<file path="src/rtl/cpu_pkg.sv">
// Shared CPU definitions used by the EX-stage ALU and its neighbours.
//   DATA_W   : machine datapath width.
//   alu_op_t : 3-bit ALU operation code. The control unit's ALU Op field maps
//              straight onto these encodings.
package cpu_pkg;

  localparam int DATA_W = 16;

  typedef enum logic [2:0] {
    ALU_ADD = 3'b000,
    ALU_SUB = 3'b001,
    ALU_AND = 3'b010,
    ALU_OR  = 3'b011,
    ALU_XOR = 3'b100,
    ALU_SLT = 3'b101,
    ALU_SLL = 3'b110,
    ALU_SRL = 3'b111
  } alu_op_t;

endpackage

</file>
<file path="src/rtl/alu_if.sv">
// Operand/result bundle between the EX-stage operand muxes and the ALU.
//   a, b, op                           : operands and operation (master -> slave)
//   result, zero, carry, overflow      : registered outputs (slave -> master)
// The master modport belongs to whoever supplies operands; the ALU takes slave.
interface alu_if
  import cpu_pkg::*;
#(
  parameter int WIDTH = DATA_W
);
  logic [WIDTH-1:0] a;
  logic [WIDTH-1:0] b;
  alu_op_t          op;
  logic [WIDTH-1:0] result;
  logic             zero;
  logic             carry;
  logic             overflow;

  modport master (
    output a, b, op,
    input  result, zero, carry, overflow
  );

  modport slave (
    input  a, b, op,
    output result, zero, carry, overflow
  );
endinterface

</file>
<file path="src/rtl/alu_addsub.sv">
// Combinational WIDTH-bit adder with optional B inversion and carry-in, shared
// by ADD, SUB and SLT.
//   a, b     : operands
//   sub      : 1 -> compute a + ~b + 1, 0 -> a + b
//   sum      : WIDTH-bit wrapped result
//   carry    : carry-out of the MSB (for SUB this is "no borrow")
//   overflow : signed overflow of the operation actually performed
module alu_addsub #(
  parameter int WIDTH = 16
) (
  input  logic [WIDTH-1:0] a,
  input  logic [WIDTH-1:0] b,
  input  logic             sub,
  output logic [WIDTH-1:0] sum,
  output logic             carry,
  output logic             overflow
);

  logic [WIDTH-1:0] b_eff;

  always_comb begin
    b_eff = sub ? ~b : b;
    {carry, sum} = {1'b0, a} + {1'b0, b_eff} + {{WIDTH{1'b0}}, sub};
    // Adding same-signed values that yield the other sign overflowed. Using the
    // inverted B covers SUB too: a, b of different sign means a, ~b match.
    overflow = (a[WIDTH-1] == b_eff[WIDTH-1]) && (sum[WIDTH-1] != a[WIDTH-1]);
  end

endmodule

</file>
<file path="src/rtl/alu.sv">
// 16-bit EX-stage ALU with single-cycle registered outputs.
//   clk   : rising-edge clock
//   rst_n : asynchronous active-low reset (result=0, zero=1, carry=0, overflow=0)
//   bus   : alu_if slave - a, b, op in; result, zero, carry, overflow out
// Every cycle the inputs are captured and the outputs reflect them after the
// edge. zero comes from the same next-result value as result, so the MEM-stage
// BNE logic always sees a consistent pair.
module alu
  import cpu_pkg::*;
#(
  parameter int WIDTH = DATA_W
) (
  input  logic  clk,
  input  logic  rst_n,
  alu_if.slave  bus
);

  logic [WIDTH-1:0] as_sum;
  logic             as_carry;
  logic             as_overflow;
  logic             as_sub;

  logic [WIDTH-1:0] result_next;
  logic             zero_next;
  logic             carry_next;
  logic             overflow_next;
  logic [3:0]       shamt;

  // Only ADD adds; SUB and SLT both need a - b.
  assign as_sub = (bus.op != ALU_ADD);
  assign shamt  = bus.b[3:0];

  alu_addsub #(.WIDTH(WIDTH)) u_addsub (
    .a        (bus.a),
    .b        (bus.b),
    .sub      (as_sub),
    .sum      (as_sum),
    .carry    (as_carry),
    .overflow (as_overflow)
  );

  always_comb begin
    result_next   = '0;
    carry_next    = 1'b0;
    overflow_next = 1'b0;
    unique case (bus.op)
      ALU_ADD, ALU_SUB: begin
        result_next   = as_sum;
        carry_next    = as_carry;
        overflow_next = as_overflow;
      end
      ALU_AND: result_next = bus.a & bus.b;
      ALU_OR:  result_next = bus.a | bus.b;
      ALU_XOR: result_next = bus.a ^ bus.b;
      // Sign of the difference alone is wrong when a - b overflows.
      ALU_SLT: result_next = {{(WIDTH-1){1'b0}}, as_sum[WIDTH-1] ^ as_overflow};
      ALU_SLL: result_next = bus.a << shamt;
      ALU_SRL: result_next = bus.a >> shamt;
      default: result_next = '0;
    endcase
    zero_next = (result_next == '0);
  end

  always_ff @(posedge clk or negedge rst_n) begin
    if (!rst_n) begin
      bus.result   <= '0;
      bus.zero     <= 1'b1;
      bus.carry    <= 1'b0;
      bus.overflow <= 1'b0;
    end else begin
      bus.result   <= result_next;
      bus.zero     <= zero_next;
      bus.carry    <= carry_next;
      bus.overflow <= overflow_next;
    end
  end

endmodule

</file>
<file path="src/flat_wrapper.sv">
// flat-port wrapper written by rule: the top's interface ports become plain ports
module alu_flat import cpu_pkg::*;
#(
  parameter int WIDTH = DATA_W
)
  (clk, rst_n, bus_a, bus_b, bus_op, bus_result, bus_zero, bus_carry, bus_overflow);
  alu_if #(.WIDTH(WIDTH)) bus_i ();
  input  logic clk;
  input  logic rst_n;
  input wire logic [$bits(bus_i.a)-1:0] bus_a;
  input wire logic [$bits(bus_i.b)-1:0] bus_b;
  input wire logic [$bits(bus_i.op)-1:0] bus_op;
  output wire logic [$bits(bus_i.result)-1:0] bus_result;
  output wire logic [$bits(bus_i.zero)-1:0] bus_zero;
  output wire logic [$bits(bus_i.carry)-1:0] bus_carry;
  output wire logic [$bits(bus_i.overflow)-1:0] bus_overflow;
  assign bus_i.a = bus_a;
  assign bus_i.b = bus_b;
  assign bus_i.op = bus_op;
  assign bus_result = bus_i.result;
  assign bus_zero = bus_i.zero;
  assign bus_carry = bus_i.carry;
  assign bus_overflow = bus_i.overflow;
  alu #(.WIDTH(WIDTH)) u_core (.clk(clk), .rst_n(rst_n), .bus(bus_i));
endmodule
</file>
<file path="config.mk">
export PLATFORM = ihp-sg13g2
export DESIGN_NAME = alu_flat
export DESIGN_NICKNAME = d
export VERILOG_FILES = /design/src/rtl/cpu_pkg.sv /design/src/rtl/alu_if.sv /design/src/rtl/alu_addsub.sv /design/src/rtl/alu.sv /design/src/flat_wrapper.sv
export SDC_FILE = /design/constraint.sdc
export NUM_CORES = 1
export LEC_CHECK = 0
export BUFFER_PORTS_ARGS = -buffer_cell sg13g2_buf_2
export CORE_ASPECT_RATIO = 1.4
export CORE_MARGIN = 22
export CORE_UTILIZATION = 63
export DETAILED_ROUTE_END_ITERATION = 7
export GPL_TIMING_DRIVEN = 1
export PLACE_DENSITY = 0.81
export REMOVE_ABC_BUFFERS = 1
export SYNTH_ARGS = -nofsm -noshare
export SYNTH_HDL_FRONTEND = slang
export SYNTH_SLANG_ARGS = --single-unit
</file>
<file path="constraint.sdc">
create_clock -name clk -period 3.69 [get_ports clk]
set_input_delay 0.738 -clock clk [delete_from_list [all_inputs] [get_ports clk]]
set_output_delay 0.738 -clock clk [all_outputs]
set_load 0.05 [all_outputs]
</file>
==> results of run 1 <==
cell families (layout without fill, tap and decap cells):
kind of cell	Yosys count	after routing	share of synthesized area (%)
AND/OR/NAND/NOR	237	237	26.74
AO/OA/AOI/OAI	175	175	22.82
buffers and inverters	99	159	10.39
XOR/XNOR	60	60	11.31
multiplexers	54	54	16.66
flip-flops	19	19	12.09
state kept, by name, summed over array words and instances, names as in the netlist:
signal and cells:
u_core.bus.result 16, u_core.bus.carry 1, u_core.bus.overflow 1, u_core.bus.zero 1
synth_stat cells, drive strengths merged (10+ instances only):
cell type   n  area (um^2)
dfrbpq     19        930.8
nand2      65        479.0
xnor2      49        711.2
buf        75        669.5
xor2       11        159.7
nand2b     13        117.9
nor3       19        179.6
nor2b      10        90.72
mux2       39        711.2
nand3      16        145.2
nand4      14        152.4
mux4       15        571.5
a22oi      27        292.9
a21oi      42        381.0
o21ai      81        734.8
a221oi     17        246.8
nor2       60        435.5
inv        24        130.6
or2        10        90.72
area by class of cell:
cell class | count | share of cell area [%]
Sequential cell | 19 | 11.42
Clock inverter | 1 | 0.06679
Timing Repair Buffer | 129 | 12.76
Multi-Input combinational cell | 526 | 73.26
Clock buffer | 5 | 0.8905
Inverter | 24 | 1.603
layer usage:
| layer | global-route usage (%) | share of wire, % | vias to the layer above |
|---|---|---|---|
| Metal2 | 31.10 | 49 | 2324 |
| Metal1 | - | - | 2427 |
| Metal3 | 13.38 | 38 | 387 |
| Metal4 | 1.459 | 13 | 5 |
| Metal5 | 0 | 0.21 | - |
metrics by stage:
step | cell area [um^2] | cells | setup WS (ns)
2_1_floorplan | 7033 | 569 | 0.5230
4_1_cts | 8150 | 704 | 0.5331
3_3_place_gp | 8072 | 698 | 0.4395
5_1_grt | 8150 | 704 | 0.2701
6_report | 8150 | 704 | 0.4694
3_5_place_dp | 8072 | 698 | 0.3412
path summary, 6_finish.rpt:
check,slack (ns),endpoint,cells past startpoint,start
max in group asynchronous,2.42,u_core.bus.carry,3,rst_n
min,0.76,u_core.bus.result[1],1,rst_n
max,0.47,u_core.bus.zero,14,bus_op[0]
min in group clk,0.78,u_core.bus.carry,3,bus_a[14]
placed cells by master (no fill, tap or decap), types with 3 or more instances in the layout:
master     n
nor2_1    60
mux4_1    15
xnor2_1   49
nor3_1    18
nor2b_1   10
a21o_1     8
and2_1     5
nand3b_1   3
a221oi_1  17
buf_4      5
buf_2     57
or3_1      4
o21ai_1   81
nand4_1   14
a21oi_1   42
and4_1     4
buf_1     72
xor2_1    11
inv_1     25
nand3_1   16
nand2_1   63
nor4_1     7
or2_1     10
mux2_1    37
a22oi_1   27
dfrbpq_1  19
nand2b_1  13
critical path, stage by stage:
cell and delay (ns):
buf_2 0.13, or3_1 0.29, mux2_1 0.22, a22oi_1 0.15, or3_1 0.19, buf_1 0.15
and4_1 0.23, o21ai_1 0.16, o21ai_1 0.31, nor3_1 0.13, nor4_2 0.23, xnor2_1 0.12
a21oi_1 0.12, nand4_1 0.11
power by group through the flow:
stage          Clock [mW]  Sequential (mW)  Combinational, mW
3_3_place_gp            0            0.318              0.443
6_report           0.0924            0.316              0.460
3_5_place_dp            0            0.319              0.452
4_1_cts            0.0955            0.316              0.453
5_1_grt             0.105            0.317              0.494
2_1_floorplan           0            0.367              0.241
==> flow_metrics.py, run 1 <==
metrics = {
    "outcome": {
        "status": "complete, no violations",
    },
    "cts": {
        "cts_root_buf": "buf_4",
        "hold_buffers": 0,
        "cts_resized": 0,
        "path_clk_slew_ns": 0.04,
        "cts_buffers": 5,
        "cts_buffer_depth": 2,
        "tritoncts": "built",
        "post-cts-setup-buffers": 0,
        "numClockSinks": 19,
        "htree_levels": 2,
    },
    "sta": {
        "max-slew-margin-rel_pct": 85.26,
        "drv_fanout": 0,
        "finalHoldViolations": 0,
        "period_share_pct": 87.28,
        "grt_setup_unrepaired": "false",
        "slew_viol_final": 0,
        "tns_ns": 0,
        "setup_violations": 0,
        "whs_ns": 0.7576,
        "tightest_slew_ns": 0.3697,
        "finalCriticalPeriod_ns": 3.221,
        "fmax_mhz": 310.5,
    },
    "detailed_routing": {
        "ant_nets": 0,
        "first_pass_iters": 5,
        "wl_per_cell_um": 27.68,
        "dr_wl_metal4_um": 2560,
        "num_vias": 5143,
        "metal2_length_um": 9525,
        "totalWireLength_um": 19490,
        "drt_iter0_drc": 606,
        "wl_metal3_um": 7361,
        "vias_per_cell": 7.305,
        "drc": 0,
    },
    "power_and_ir_drop": {
        "intPower_mw": 0.5379,
        "ir_worst_vdd_uv": 1687,
        "p_comb_share_pct": 53.0,
        "sw_frac_of_total_pct": 38.04,
        "switchingPower_mw": 0.3304,
        "seq_power_share_pct": 36.4,
        "leakage_nw": 271.1,
        "power_density_nw_per_um2": 106.6,
        "p_total_mw": 0.8686,
        "clock_power_share_pct": 10.6,
    },
    "layout": {
        "utilization_pct": 68.10,
        "layout.nets": 742,
        "fillers": 674,
        "multi_input_area_um2": 5971,
        "syn2layout_area_growth_pct": 5.819,
        "antennaDiodeCount": 0,
        "drive_above_1_share_pct": 9.943,
        "seq_area_um2": 930.8,
    },
    "floorplanning": {
        "die_x_um": 137.5,
        "die_h_um": 174.8,
        "nWellTaps": 0,
        "io_pins": 56,
        "initial_core_util_pct": 64.36,
        "dieArea_um2": 24030,
        "core_um2": 11970,
        "num_rows": 34,
    },
    "setup_path": {
        "setup.worst_path.class": "in2reg",
        "crit_fanout": 8,
        "worst-endpoint-arrival_ns": 3.28,
        "end_kind": "flop",
        "start_kind": "input port",
        "required_ns": 3.75,
    },
    "synth": {
        "synth_area_per_cell_um2": 11.96,
        "netlist_area_um2": 7702,
        "yosysSeqAreaShare_pct": 12.09,
        "yosys_warnings": 1,
        "ys_ff_latch": 19,
        "synth_cell_type_count": 36,
        "synthCells": 644,
        "synth_ff_type": "dfrbpq_1",
    },
    "global_route": {
        "antenna_found_initial": 0,
        "grt_max_degree": 9,
        "grt_overflow": 0,
        "track_usage_pct": 10.84,
        "grt_pass1_wl_um": 30430,
        "grt_pass1_vias": 4543,
    },
    "hold_path": {
        "worstHoldPathType": "in2async",
    },
    "placement": {
        "port_buffers": 55,
        "dp_hpwl_um": 16360,
        "place_congestion": 0.6468,
    },
    "run": {
        "cap_violations": 0,
    },
}
Power figures use the tool's default switching activity.
==> run 2, diff against run 1 <==
==> constraint.sdc (replaced) <==
create_clock -name clk -period 3.69 [get_ports clk]
set_input_delay 1.107 -clock clk [delete_from_list [all_inputs] [get_ports clk]]
set_output_delay 1.107 -clock clk [all_outputs]
set_load 0.05 [all_outputs]
==> run 2 against run 1 <==
Net effect:
- non-clock buffer count is 9 higher
- routed wire length down 0.97%
- cell area increased by 1.0%
- sequential cell count is the same
- core utilization increased by 0.70 points
- critical path depth rose by 2
- clock power decreased by 2%
- critical endpoint is now u_core.bus.result[14]
- largest cell class unchanged
==> flow_metrics.py, run 2 (synthesis gave the netlist of run 1 again) <==
metrics = {
    "setup_path": {
        "crit_family": "simple AND/OR/NAND/NOR gates",
        "crit_fanout": 8,
        "worst-endpoint-arrival_ns": 3.45,
        "worst_path_largest_cell_delay_ns": 0.28,
        "cp.buffers_inverters": 4,
        "crit_path_top_delay_cell": "nand4_1",
        "crit_chain": "buf_2, buf_1, or3_1, buf_1, buf_1, a21oi_1, or3_1, nand3_1, a221oi_1, o21ai_1, o21ai_1, nand4_1, o21ai_1, and3_2, mux2_2, nand2b_1",
        "start_kind": "input port",
        "required_ns": 3.75,
        "setup.worst_path.class": "in2reg",
        "end_kind": "flop",
    },
    "cts": {
        "htree_levels": 2,
        "post-cts-setup-buffers": 0,
        "path_clk_slew_ns": 0.04,
        "cts_buffer_depth": 2,
        "cts_root_buf": "buf_4",
        "tritoncts": "built",
        "cts_resized": 0,
        "numClockSinks": 19,
        "hold_buffers": 0,
        "cts_buffers": 5,
    },
    "power_and_ir_drop": {
        "ir_worst_vdd_uv": 1085,
        "leakage_nw": 263.8,
        "switchingPower_mw": 0.3321,
        "intPower_mw": 0.5404,
        "clock_power_share_pct": 10.4,
        "power_density_nw_per_um2": 106.0,
        "sw_frac_of_total_pct": 38.05,
        "p_total_mw": 0.8728,
        "seq_power_share_pct": 36.2,
        "p_comb_share_pct": 53.3,
    },
    "floorplanning": {
        "initial_core_util_pct": 64.36,
        "nWellTaps": 0,
        "dieArea_um2": 24030,
        "num_rows": 34,
        "die_x_um": 137.5,
        "die_h_um": 174.8,
        "io_pins": 56,
        "core_um2": 11970,
    },
    "placement": {
        "port_buffers": 55,
        "place_congestion": 0.6226,
        "dp_hpwl_um": 16380,
    },
    "layout": {
        "drive_above_1_share_pct": 10.10,
        "mostFrequentLayoutCell": "o21ai_1",
        "layout.nets": 751,
        "fillers": 671,
        "largest_reg_flops": 16,
        "syn2layout_area_growth_pct": 6.902,
        "largest-register": "u_core.bus.result",
        "utilization_pct": 68.80,
        "antennaDiodeCount": 0,
        "layout_common_cells": "o21ai_1 (81), buf_1 (79), nand2_1 (63), nor2_1 (60), buf_2 (58)",
    },
    "detailed_routing": {
        "num_vias": 5103,
        "wl_per_cell_um": 27.07,
        "vias_per_cell": 7.157,
        "drt_iter0_drc": 498,
        "drc": 0,
        "wl_metal3_um": 7287,
        "first_pass_iters": 5,
        "metal2_length_um": 9718,
        "dr_wl_metal4_um": 2273,
        "totalWireLength_um": 19300,
        "ant_nets": 0,
    },
    "sta": {
        "setup_violations": 0,
        "finalCriticalPeriod_ns": 3.382,
        "fmax_mhz": 295.7,
        "drv_fanout": 0,
        "slew_viol_final": 0,
        "whs_ns": 1.127,
        "max-slew-margin-rel_pct": 83.89,
        "period_share_pct": 91.64,
        "grt_setup_unrepaired": "false",
        "tns_ns": 0,
        "tightest_slew_ns": 0.4041,
        "finalHoldViolations": 0,
    },
    "outcome": {
        "status": "complete, no violations",
    },
    "global_route": {
        "grt_pass1_wl_um": 30810,
        "track_usage_pct": 10.90,
        "grt_overflow": 0,
        "antenna_found_initial": 0,
        "grt_pass1_vias": 4640,
        "grt_max_degree": 9,
    },
    "hold_path": {
        "worstHoldPathType": "in2async",
    },
    "run": {
        "cap_violations": 0,
    },
}
run 2: cell types whose count changed in the layout (fill, tap and decap cells not counted), sizes merged:
cell,previous run,this run
buf,134,143
run 2: stage by stage:
| stage | cell area (um^2) | setup slack (ns) | instances |
|---|---|---|---|
| final | 8234 | 0.3085 | 713 |
| after detailed placement | 8156 | 0.1410 | 707 |
| after floorplan | 7033 | 0.1540 | 569 |
| after global placement | 8156 | 0.1852 | 707 |
| after CTS | 8234 | 0.3316 | 713 |
| after global routing | 8234 | 0.1061 | 713 |
run 2: worst max-delay path by stage:
stage                     cells past startpoint      start                    end  slack (ns)
after floorplan                              12  bus_op[1]        u_core.bus.zero        0.15
after global placement                       14  bus_op[0]        u_core.bus.zero        0.19
after detailed placement                     14  bus_op[1]        u_core.bus.zero        0.14
after CTS                                    14  bus_op[1]        u_core.bus.zero        0.33
after global routing                         17  bus_op[2]  u_core.bus.result[14]        0.11
final                                        16  bus_op[2]  u_core.bus.result[14]        0.31
run 2: area by class of cell:
type | instances | area [um^2] | share of cell area [%]
timing repair buffer | 138 | 1123 | 13.64
sequential | 19 | 930.8 | 11.30
inverter | 24 | 130.6 | 1.587
clock inverter | 1 | 5.443 | 0.06611
clock buffer | 5 | 72.58 | 0.8814
multi-input combinational | 526 | 5971 | 72.52
run 2: per-layer routing:
layer	GRT usage, %	up-vias	share of wire [%]
Metal5	0	-	0.093
Metal4	1.264	2	12
Metal3	13.70	342	38
Metal2	31.16	2316	50
Metal1	-	2443	-
run 2: power groups by stage:
stage / Clock (mW) / Combinational (mW) / Sequential (mW)
after CTS: 0.0948 / 0.458 / 0.316
after global placement: 0 / 0.447 / 0.318
after global routing: 0.105 / 0.500 / 0.317
after floorplan: 0 / 0.241 / 0.367
after detailed placement: 0 / 0.456 / 0.319
final: 0.0910 / 0.466 / 0.316
